## src/rtl/alu_arbiter.sv

```systemverilog
// alu_arbiter: shares one combinational ALU between two requesters.
// Requests are granted round-robin, the operands are registered into the
// ALU, and the ALU result is captured and returned on a single response
// port tagged with the id of the requester that issued it.
// Only one operation is in flight at a time.
module alu_arbiter #(
    parameter int WIDTH = 32,
    parameter int FW    = 3
) (
    input  logic             clk,
    input  logic             reset,
    input  logic             req0_valid,
    input  logic [WIDTH-1:0] req0_a,
    input  logic [WIDTH-1:0] req0_b,
    input  logic [FW-1:0]    req0_f,
    output logic             req0_ready,
    input  logic             req1_valid,
    input  logic [WIDTH-1:0] req1_a,
    input  logic [WIDTH-1:0] req1_b,
    input  logic [FW-1:0]    req1_f,
    output logic             req1_ready,
    output logic [WIDTH-1:0] alu_a,
    output logic [WIDTH-1:0] alu_b,
    output logic [FW-1:0]    alu_f,
    input  logic [WIDTH-1:0] alu_y,
    input  logic             alu_zero,
    output logic             resp_valid,
    input  logic             resp_ready,
    output logic             resp_id,
    output logic [WIDTH-1:0] resp_y,
    output logic             resp_zero
);

    typedef enum logic [1:0] {
        ST_IDLE = 2'd0,
        ST_EXEC = 2'd1,
        ST_RESP = 2'd2
    } state_t;

    state_t           r_state;
    state_t           w_next_state;
    logic             r_last_grant;
    logic [WIDTH-1:0] r_op_a;
    logic [WIDTH-1:0] r_op_b;
    logic [FW-1:0]    r_op_f;
    logic             r_op_id;
    logic             r_resp_valid;
    logic             r_resp_id;
    logic [WIDTH-1:0] r_resp_y;
    logic             r_resp_zero;
    logic             w_grant0;
    logic             w_grant1;

    // Next-state and grant selection; a tie goes to the requester not served last.
    always_comb begin
        w_next_state = r_state;
        w_grant0     = 1'b0;
        w_grant1     = 1'b0;
        case (r_state)
            ST_IDLE: begin
                if (req0_valid && req1_valid) begin
                    if (r_last_grant) begin
                        w_grant0 = 1'b1;
                    end else begin
                        w_grant1 = 1'b1;
                    end
                end else if (req0_valid) begin
                    w_grant0 = 1'b1;
                end else if (req1_valid) begin
                    w_grant1 = 1'b1;
                end else begin
                    w_grant0 = 1'b0;
                    w_grant1 = 1'b0;
                end
                if (w_grant0 || w_grant1) begin
                    w_next_state = ST_EXEC;
                end else begin
                    w_next_state = ST_IDLE;
                end
            end
            ST_EXEC: begin
                w_next_state = ST_RESP;
            end
            ST_RESP: begin
                if (resp_ready) begin
                    w_next_state = ST_IDLE;
                end else begin
                    w_next_state = ST_RESP;
                end
            end
            default: begin
                w_next_state = ST_IDLE;
            end
        endcase
    end

    // Ready is combinational in the granting cycle; reset masks it so a
    // request can never look accepted on an edge where reset wins.
    always_comb begin
        if (reset) begin
            req0_ready = 1'b0;
            req1_ready = 1'b0;
        end else begin
            req0_ready = w_grant0;
            req1_ready = w_grant1;
        end
    end

    // State, operand latch, round-robin history and result capture.
    always_ff @(posedge clk) begin
        if (reset) begin
            r_state      <= ST_IDLE;
            r_last_grant <= 1'b1;
            r_op_a       <= {WIDTH{1'b0}};
            r_op_b       <= {WIDTH{1'b0}};
            r_op_f       <= {FW{1'b0}};
            r_op_id      <= 1'b0;
            r_resp_valid <= 1'b0;
            r_resp_id    <= 1'b0;
            r_resp_y     <= {WIDTH{1'b0}};
            r_resp_zero  <= 1'b0;
        end else begin
            r_state <= w_next_state;

            if (w_grant0) begin
                r_op_a       <= req0_a;
                r_op_b       <= req0_b;
                r_op_f       <= req0_f;
                r_op_id      <= 1'b0;
                r_last_grant <= 1'b0;
            end else if (w_grant1) begin
                r_op_a       <= req1_a;
                r_op_b       <= req1_b;
                r_op_f       <= req1_f;
                r_op_id      <= 1'b1;
                r_last_grant <= 1'b1;
            end else begin
                r_op_a       <= r_op_a;
                r_op_b       <= r_op_b;
                r_op_f       <= r_op_f;
                r_op_id      <= r_op_id;
                r_last_grant <= r_last_grant;
            end

            if (r_state == ST_EXEC) begin
                r_resp_y     <= alu_y;
                r_resp_zero  <= alu_zero;
                r_resp_id    <= r_op_id;
                r_resp_valid <= 1'b1;
            end else if ((r_state == ST_RESP) && resp_ready) begin
                r_resp_valid <= 1'b0;
            end else begin
                r_resp_valid <= r_resp_valid;
            end
        end
    end

    // The ALU sees the operand registers directly; they hold outside EXEC.
    always_comb begin
        alu_a      = r_op_a;
        alu_b      = r_op_b;
        alu_f      = r_op_f;
        resp_valid = r_resp_valid;
        resp_id    = r_resp_id;
        resp_y     = r_resp_y;
        resp_zero  = r_resp_zero;
    end

endmodule

```

## config.mk

```make
export PLATFORM = asap7
export DESIGN_NAME = alu_arbiter
export DESIGN_NICKNAME = d
export VERILOG_FILES = /design/src/rtl/alu_arbiter.sv
export SDC_FILE = /design/constraint.sdc
export NUM_CORES = 1
export LEC_CHECK = 0
export BUFFER_PORTS_ARGS = -buffer_cell BUFx3_ASAP7_75t_R
export CORE_ASPECT_RATIO = 1.75
export CORE_UTILIZATION = 51
export CORNER = BC
export CTS_BUF_LIST = BUFx8_ASAP7_75t_R
export CTS_CLUSTER_SIZE = 30
export DETAILED_ROUTE_END_ITERATION = 8
export HOLD_SLACK_MARGIN = 8.0
export PLACE_DENSITY = 0.93
export SYNTH_ARGS = -nofsm -noshare
export SYNTH_HDL_FRONTEND = slang
export SYNTH_SLANG_ARGS = --single-unit
```

## constraint.sdc

```tcl
# times in ps, capacitances in fF
create_clock -name clk -period 200 [get_ports clk]
set_clock_uncertainty 5 [all_clocks]
set_input_delay 10 -clock clk [delete_from_list [all_inputs] [get_ports clk]]
set_output_delay 10 -clock clk [all_outputs]
set_load 5 [all_outputs]
```

==> results of run 1 <==
[kinds of logic (layout without fill, tap and decap cells)]
family / after synthesis / count (layout) / share of synthesized area
AO/OA/AOI/OAI: 245 / 245 / 0.396
buffers and inverters: 175 / 770 / 0.119
flip-flops: 106 / 106 / 0.367
AND/OR/NAND/NOR: 113 / 113 / 0.118
[synthesized netlist by cell type]
master      n
AND2x2      2
BUFx3       2
AO21x1      3
INVx2       1
OA21x2    135
OR2x2       1
BUFx4f      1
NAND3x1     1
AOI21x1     1
INVx1     108
NAND2x1     2
OA31x2     67
AND3x1     71
OA211x2    36
AO221x1     1
OR3x1      34
OAI21x1     2
BUFx6f      5
NOR2x1      2
DFFHQNx1  106
BUFx2      58
[stage by stage]
step | setup TNS [ps] | std cells | util
floorplan | 0 | 639 | -
global placement | 0 | 992 | 0.674
detailed placement | 0 | 992 | 0.674
CTS | 0 | 1217 | 0.785
global route | -8.54 | 1358 | 0.850
finish | 0 | 1358 | 0.850
[state kept, by name, indices dropped and copies added (netlist names)]
signal	count
r_last_grant	1
r_op_id	1
resp_zero	1
alu_f	3
r_state	2
alu_b	32
alu_a	32
resp_id	1
resp_y	32
resp_valid	1
[layer usage]
metal | vias up | GRT usage | share of wire
M7 | - | 0 | 0.0012
M6 | 2 | 0 | 0
M5 | 2 | 0.0809 | 0.098
M4 | 277 | 0.0423 | 0.11
M3 | 906 | 0.319 | 0.52
M2 | 4814 | 0.263 | 0.26
M1 | 3381 | - | -
[worst min-delay path: stages]
cell	delay, ps
BUFx2	10
BUFx3	11
OR3x1	10
OA211x2	16
[final cells by class]
class / count / area [um^2]
fill: 501 / 24.3
clock buffer: 10 / 1.75
timing repair buffer: 645 / 52.2
tap: 124 / 3.62
clock inverter: 6 / 0.802
multi-input combinational: 358 / 43.4
sequential: 106 / 30.9
inverter: 109 / 4.80
[worst paths after layout]
path                            startpoint    endpoint  slack (ps)  cells after the start
worst min-delay path             alu_y[21]  resp_y[21]           9                      4
worst max register to register  r_state[1]   alu_a[11]           2                      6
worst max-delay path            r_state[1]   alu_a[11]           2                      6
worst min register to register     r_op_id     r_op_id          44                      2
[timing repair]
action                                 in CTS  in global routing
setup endpoints to repair                   1                 24
setup buffers                               3                  1
endpoints found under the hold margin     104                100
pin swaps                                   0                  1
gates cloned                                1                  1
gates resized for setup                     5                  6
hold buffers                              205                139
[power by group]
part           switching [mW]  internal, mW  leakage, nW  total, mW
clock network           0.312         0.250         1.99      0.562
logic                   0.619         0.660         66.4       1.28
registers              0.0373         0.953         17.1      0.991
==> out/qor.csv, run 1 <==
metric,value,unit
num_vias,9382,
postLayoutCellArea,138,um^2
setup_violations,0,
first_global_vias,8181,
p_total,2.83,mW
crit_chain,BUFx3 > OA211x2 > BUFx6f > OA21x2 > OA31x2 > BUFx2,
ys_ff_latch,106,
n_antenna_cell,0,
syn_avg_cell_area,0.132,um^2
wl_per_cell,2.41,um
dpl_cell_area,109,um^2
route.m4.wl,372,um
path_buf_inv,3,
hold_path_class,primary input to flop,
cts_tree,built,
p_leak,85.5,nW
design.core.area,162,um^2
start_util,0.521,
whs,8.61,ps
cts_made_buffers,9,
postRouteAntennaNets,0,
cp-start-kind,flop,
port_buffers,275,
path_max_fanout,44,
fmax,5050,MHz
slew_viol_final,0,
netlist_area,84.3,um^2
yosysWarnings,1,
grt_util_all_layers,0.145,
root_buffer,BUFx8,
grt_start_max_net_pins,51,
die_x,11.7,um
area_growth,63.1,%
postSynthCellCount,639,
most-common-layout-cells,"344 x BUFx2, 289 x BUFx3, 135 x OA21x2",
cts.path.max_buffers,2,
gp_congestion,0.551,
relSlewSlack,0.747,
grt_pass1_wl,4110,um
period_minus_slack,198,ps
path_class,flop to flop,
dp_hpwl,1640,um
cts_sinks,106,
final_common_cell,BUFx2,
required,236,ps
dp_slack,8.79,ps
synth_top_area_frac,0.367,
wl_m2,866,um
num-nets-final,1401,
p_per_area,20600,mW/mm^2
yosysTopAreaCell,DFFHQNx1,
die_h,19.0,um
avgViaCountPerCell,6.91,
worst_slack,2.01,ps
outcome,finished clean,
worst_pin_slew,81.0,ps
overflow,0,
cp.arrival,234,ps
die_area,223,um^2
critPathTopFamily,compound AO/OA/AOI/OAI gates,
clk_latency,43,ps
critPathMaxStageDelay,44,ps
synthTopCellsByArea,"DFFHQNx1 37%, OA31x2 17%, OA21x2 16%",
crit_path_end_kind,flop,
drcViolationCount,0,
drt_iter0_drc,212,
wirelength,3270,um
yosysSeqAreaShare,0.367,
slowest_stage,DFFHQNx2,
irDropWorstVdd,9.99,mV
io_pins,276,
cap_violations,0,
drive_above_1_share,0.734,
ctsHtreeMaxLevel,3,
rows,62,
min_period_over_period,0.990,
ys_types,21,
wl_m3,1710,um
final-hold-violation-count,0,
syn_nets,811,
clk_pin_slew,17,ps
drt-pass1-iter-count,4,
No activity file was read; power rests on OpenSTA's default activity.
==> run 2: changes to the inputs <==
Settings changed: ABC_AREA set to 1, CORE_UTILIZATION 51 to 53.
==> run 2 against run 1 <==
  * The run now ends with negative setup slack unresolved
  * Worst setup slack worse by 4.4 ps
  * Fmax is 2.2% lower
  * Clock power is 3% higher
  * Critical path type unchanged
  * Critical endpoint is now resp_y[2]
==> out/qor.csv, run 2 <==
metric,value,unit,change
rrSetupSlack,-2,ps,-4 ps
num-nets-final,1699,,+21%
path_class,flop to flop,,
syn_nets,1010,,+25%
overflow,0,,unchanged
min_to,alu_a[14],,
pwr-share-comb,0.506,,+0.054
irDropWorstVdd,10.6,mV,+6.2%
dp_hpwl,1870,um,+14%
synthTopCellsByArea,"DFFHQNx1 32%, OAI21x1 16%, NOR2x1 12%",,
start_util,0.537,,+0.0165
port_buffers,275,,unchanged
yosysWarnings,1,,unchanged
internal_power,1.96,mW,+5.0%
period_minus_slack,202,ps,+4.41 ps
hold_path_class,primary input to flop,,
dpl_cell_area,126,um^2,+15%
rows,66,,+6.5%
fmax,4940,MHz,-2.2%
holdCritStartpoint,req1_a[14],,
tns,-4.66,ps,-4.66 ps
yosysSeqAreaShare,0.316,,-0.0504
crit_path_end_kind,flop,,
cp-start-kind,flop,,
r2r-end,resp_y[2],,
required,235,ps,about the same
min_period_over_period,1.01,,+0.0221
die_h,20.0,um,+5.0%
finalNonFillerCells,1664,,+23%
violations,negative setup slack,,
grt_start_max_net_pins,29,,-43%
cts_made_buffers,9,,unchanged
cap_violations,0,,unchanged
worst_pin_slew,60.0,ps,-21.0 ps
final_common_cell,BUFx2,,
cts_sinks,106,,unchanged
area_growth,63.4,%,
design.core.area,182,um^2,+12%
most-common-layout-cells,"406 x BUFx2, 301 x BUFx3, 176 x INVx1",,
worst_slack,-2.41,ps,-4.41 ps
p_sw_frac,0.402,,+0.0601
slew_viol_final,0,,unchanged
synthTopCellsByCount,"177 x INVx1, 139 x NOR2x1, 136 x OAI21x1",,
p_leak,96.2,nW,+12%
wirelength,3740,um,+14%
first_global_vias,9533,,+17%
drt_iter0_drc,168,,-21%
path_max_fanout,24,,-45%
clk_pin_slew,17,ps,about the same
postRouteAntennaNets,0,,unchanged
postSynthCellCount,838,,+31%
cts_tree,built,,
root_buffer,BUFx8,,
netlist_area,97.7,um^2,+16%
grt_setup_unrepaired,yes,,
postLayoutCellArea,160,um^2,+16%
ys_types,19,,-9.5%
grt_pass1_wl,4740,um,+16%
wl_per_cell,2.25,um,-6.6%
avgViaCountPerCell,6.36,,-8.0%
ys_ff_latch,106,,unchanged
final_core_util,0.878,,+0.0285
rr_startpoint,r_state[1],,
num_vias,10600,,+13%
cp.arrival,238,ps,+4 ps
yosysTopAreaCell,DFFHQNx1,,
drive_above_1_share,0.522,,-0.212
die_area,245,um^2,+9.9%
synth_top_area_frac,0.316,,-0.0504
relSlewSlack,0.812,,+0.0656
io_pins,276,,unchanged
synthFlopType,DFFHQNx1,,
dp.cells,1233,,+24%
synthArstFlopShare,0,,unchanged
p_switching,1.32,mW,+36%
setup_violations,4,,+4
drt-pass1-iter-count,4,,unchanged
holdPathStages,7,,+3
n_antenna_cell,0,,unchanged
cts.path.max_buffers,2,,unchanged
clk_latency,44,ps,+2 ps
p_seq_frac,0.317,,-0.033
syn_avg_cell_area,0.117,um^2,-12%
gp_congestion,0.558,,+1.1%
fill_cells,513,,+2.4%
final-hold-violation-count,0,,unchanged
r2r_cells,7,,+1
die_x,12.3,um,+4.7%
outcome,"finished, violations left",,
synth_most_common_cell,INVx1,,
clockPowerShare,0.176,,-0.022
grt_util_all_layers,0.151,,+0.00572
ctsHtreeMaxLevel,3,,unchanged
p_per_area,20500,mW/mm^2,-0.50%
drcViolationCount,0,,unchanged
-- run 2: cell types whose count changed after synthesis, moves of 34 or more --
cell,delta
INVx1,+69
OA21x2,-134
OA31x2,-67
OR3x1,-34
NOR3x1,+67
OAI21x1,+134
NOR2x1,+137
AND3x1,-68
NAND2x1,+102
-- run 2: worst max-delay path, cell delays in order (launching register included) --
cell	delay [ps]
DFFHQNx2	49
BUFx3	18
BUFx3	16
NAND2x2	21
BUFx6f	25
NAND2x1	10
OA211x2	27
BUFx2	14
-- run 2: what timing repair did --
item,in CTS,in global routing
endpoints found under the hold margin,104,68
endpoints found under the setup margin,1,36
pin swaps,1,1
cloned,1,0
gates resized for setup,6,10
setup buffers,4,4
hold buffers,252,154
-- run 2: worst max path at each step --
stage	start	end	slack, ps	cells past startpoint
finish	r_state[1]	resp_y[2]	-2	7
global route	r_state[0]	alu_a[29]	-5	9
CTS	r_state[1]	req0_ready	0.3	5
detailed placement	r_last_grant	alu_b[7]	19	8
global placement	r_last_grant	alu_a[24]	21	8
floorplan	r_last_grant	alu_a[16]	27	7
-- run 2: stage by stage --
step	power (mW)	hold WS (ps)	setup WS (ps)
after global placement	2.38	16.7	21.0
after CTS	3.09	-17.4	0.273
after detailed placement	2.40	17.1	18.9
after floorplan	2.02	-0.266	27.2
after global routing	3.33	6.53	-4.91
final	3.27	5.68	-2.41
-- run 2: logic make-up after synthesis --
logic type	Yosys count	synth area share
AND/OR/NAND/NOR	317	0.336
flip-flops	106	0.316
buffers and inverters	240	0.140
AO/OA/AOI/OAI	175	0.208
-- run 2: final cells by class --
type	instances	area [um^2]	share of cell area
multi-input combinational	492	53.3	0.334
inverter	177	7.77	0.0486
clock inverter	6	0.802	0.00502
sequential	106	30.9	0.194
timing repair buffer	741	61.3	0.384
clock buffer	10	1.75	0.0110
tap	132	3.85	0.0241
-- run 2: power groups by stage --
| stage | sequential, mW | clock [mW] | combinational [mW] |
|---|---|---|---|
| 4_1_cts | 1.03 | 0.558 | 1.50 |
| 6_report | 1.04 | 0.577 | 1.66 |
| 5_1_grt | 1.04 | 0.589 | 1.70 |
| 3_3_place_gp | 1.06 | 0 | 1.33 |
| 2_1_floorplan | 1.05 | 0 | 0.973 |
| 3_5_place_dp | 1.06 | 0 | 1.34 |
-- run 2: routing by layer --
metal  track usage  vias up  wire, um  part of all wire
M7               0        -         4            0.0011
M1               -     3934         -                 -
M6               0        2         1           0.00027
M3           0.350      953      2050              0.55
M2           0.253     5421       967              0.26
M5          0.0791        2       331             0.089
M4          0.0441      269       382              0.10
==> run 3: changes to the inputs <==
Settings changed: ABC_AREA 1 to unset, CORE_UTILIZATION 53 to 48, PLACE_DENSITY 0.93 to 0.89, SLEW_MARGIN set to 10.
==> run 3 against run 2 <==
  * Via count fell by 12%
  * Critical path depth down 2
  * First-iteration DRC count grew 29%
  * Critical path type unchanged
  * The flow now finishes without violations
  * Fmax up 1.5%
==> out/qor.csv, run 3 (synthesized netlist as in run 1, its figures left out) <==
metric,value,unit,change
final_common_cell,BUFx2,,
rrSetupSlack,0.5,ps,+3 ps
cp-start-kind,flop,,
tns,0,ps,+4.66 ps
critPathMaxStageDelay,51,ps,+2 ps
cts.path.max_buffers,2,,unchanged
drt-pass1-iter-count,4,,unchanged
start_util,0.488,,-0.0491
crit_start,r_last_grant,,
crit_path_end_kind,flop,,
n_antenna_cell,0,,unchanged
register_area,30.9,um^2,about the same
relSlewSlack,0.659,,-0.153
area_growth,64.8,%,
worst_pin_slew,109,ps,+49.1 ps
dp_hpwl,1670,um,-11%
r2r-end,alu_a[30],,
die_h,19.5,um,-2.2%
wl_per_cell,2.29,um,+1.8%
period_minus_slack,199,ps,-2.94 ps
holdPathStages,4,,-3
drcViolationCount,0,,unchanged
hold_path_class,primary input to flop,,
die_x,12.0,um,-2.0%
io_pins,276,,unchanged
multi_input_area,43.5,um^2,-18%
cts_tree,built,,
min_to,resp_y[18],,
rows,64,,-3.0%
p_leak,87.2,nW,-9.3%
avgViaCountPerCell,6.79,,+6.8%
grt_start_max_net_pins,60,,+110%
setup_violations,0,,-4
num-nets-final,1417,,-17%
cap_violations,0,,unchanged
outcome,finished clean,,
irDropWorstVdd,11.2,mV,+5.3%
most-common-layout-cells,"354 x BUFx2, 291 x BUFx3, 135 x OA21x2",,
final-hold-violation-count,0,,unchanged
overflow,0,,unchanged
clk_pin_slew,16,ps,about the same
path_max_fanout,44,,+83%
root_buffer,BUFx8,,
min_period_over_period,0.997,,-0.0147
dpl_cell_area,110,um^2,-13%
cts_made_buffers,9,,unchanged
fmax,5010,MHz,+1.5%
drive_above_1_share,0.738,,+0.215
ctsHtreeMaxLevel,3,,unchanged
slew_viol_final,0,,unchanged
grt_util_all_layers,0.135,,-0.0160
p_per_area,20200,mW/mm^2,-1.2%
gp_congestion,0.547,,-1.9%
postLayoutCellArea,139,um^2,-13%
wirelength,3150,um,-16%
grt_pass1_wl,4070,um,-14%
required,235,ps,about the same
path_class,flop to flop,,
clk_latency,42,ps,-2 ps
design.core.area,173,um^2,-5.1%
r2r_cells,5,,-2
slowest_stage,DFFHQNx2,,
postRouteAntennaNets,0,,unchanged
grt_setup_unrepaired,no,,
cts_sinks,106,,unchanged
first_global_vias,8018,,-16%
rr_startpoint,r_last_grant,,
num_vias,9356,,-12%
crit_chain,AND2x2 > BUFx6f > OA21x2 > OA31x2 > BUFx2,,
drt_iter0_drc,216,,+29%
fill_cells,649,,+27%
port_buffers,275,,unchanged
die_area,235,um^2,-4.1%
holdCritStartpoint,alu_y[18],,
cp.arrival,235,ps,-3 ps
-- run 3: changes by cell type in the layout (fill, tap and decap cells not counted), sizes merged, moves of 66 or more --
cell / previous run / this run
BUF: 751 / 670
OA31: 0 / 67
NAND2: 104 / 2
NOR3: 67 / 0
NOR2: 139 / 2
OA21: 1 / 135
OAI21: 136 / 2
AND3: 3 / 71
INV: 182 / 116
-- run 3: worst max path at each step --
| stage | depth (start not counted) | to | slack [ps] |
|---|---|---|---|
| 2_1_floorplan | 5 | alu_a[2] | 25 |
| 4_1_cts | 4 | req0_ready | 2 |
| 3_5_place_dp | 5 | resp_y[24] | 21 |
| 5_1_grt | 7 | alu_b[25] | 1 |
| 6_report | 5 | alu_a[30] | 0.5 |
| 3_3_place_gp | 5 | resp_y[24] | 20 |
-- run 3: cell type report --
cell class	count	share of cell area
clock inverter	7	0.00409
tap	128	0.0269
clock buffer	9	0.0113
inverter	109	0.0345
sequential	106	0.223
multi-input combinational	358	0.313
timing repair buffer	661	0.387
-- run 3: where the power goes --
group | switching [mW] | leakage (nW) | internal, mW
Clock | 0.303 | 1.78 | 0.225
Sequential | 0.0353 | 17.1 | 0.954
Combinational | 0.616 | 68.4 | 0.678
Total | 0.955 | 87.2 | 1.86
-- run 3: critical path, delay by kind of cell (launching register included) --
family | cells | cell delay, ps
AO/OA/AOI/OAI | 2 | 53
flip-flops | 1 | 51
buffers and inverters | 2 | 31
AND/OR/NAND/NOR | 1 | 24
-- run 3: per-layer routing --
| layer | global-route usage | wire (um) | part of all wire | up-vias |
|---|---|---|---|---|
| M7 | 0 | 0 | 0 | - |
| M6 | 0 | 0 | 0 | 0 |
| M5 | 0.0734 | 271 | 0.086 | 0 |
| M4 | 0.0425 | 316 | 0.10 | 240 |
| M3 | 0.304 | 1680 | 0.53 | 879 |
| M2 | 0.235 | 880 | 0.28 | 4824 |
| M1 | - | - | - | 3413 |
-- run 3: timing repair --
action | CTS | global route
resized for setup | 5 | 12
cloned | 1 | 2
endpoints found under the setup margin | 2 | 34
hold endpoints to repair | 104 | 100
setup buffers | 1 | 3
pin swaps | 0 | 1
hold buffers | 205 | 149
-- run 3: stage by stage --
stage	setup WS, ps	power, mW	std cells	hold WS [ps]	utilization
3_3_place_gp	20.3	2.05	1001	23.3	0.635
4_1_cts	1.98	2.69	1224	-15.7	0.737
3_5_place_dp	21.1	2.05	1001	23.7	0.635
6_report	0.532	2.81	1378	9.33	0.805
2_1_floorplan	24.8	1.75	639	6.98	-
5_1_grt	1.41	2.87	1378	8.27	0.805
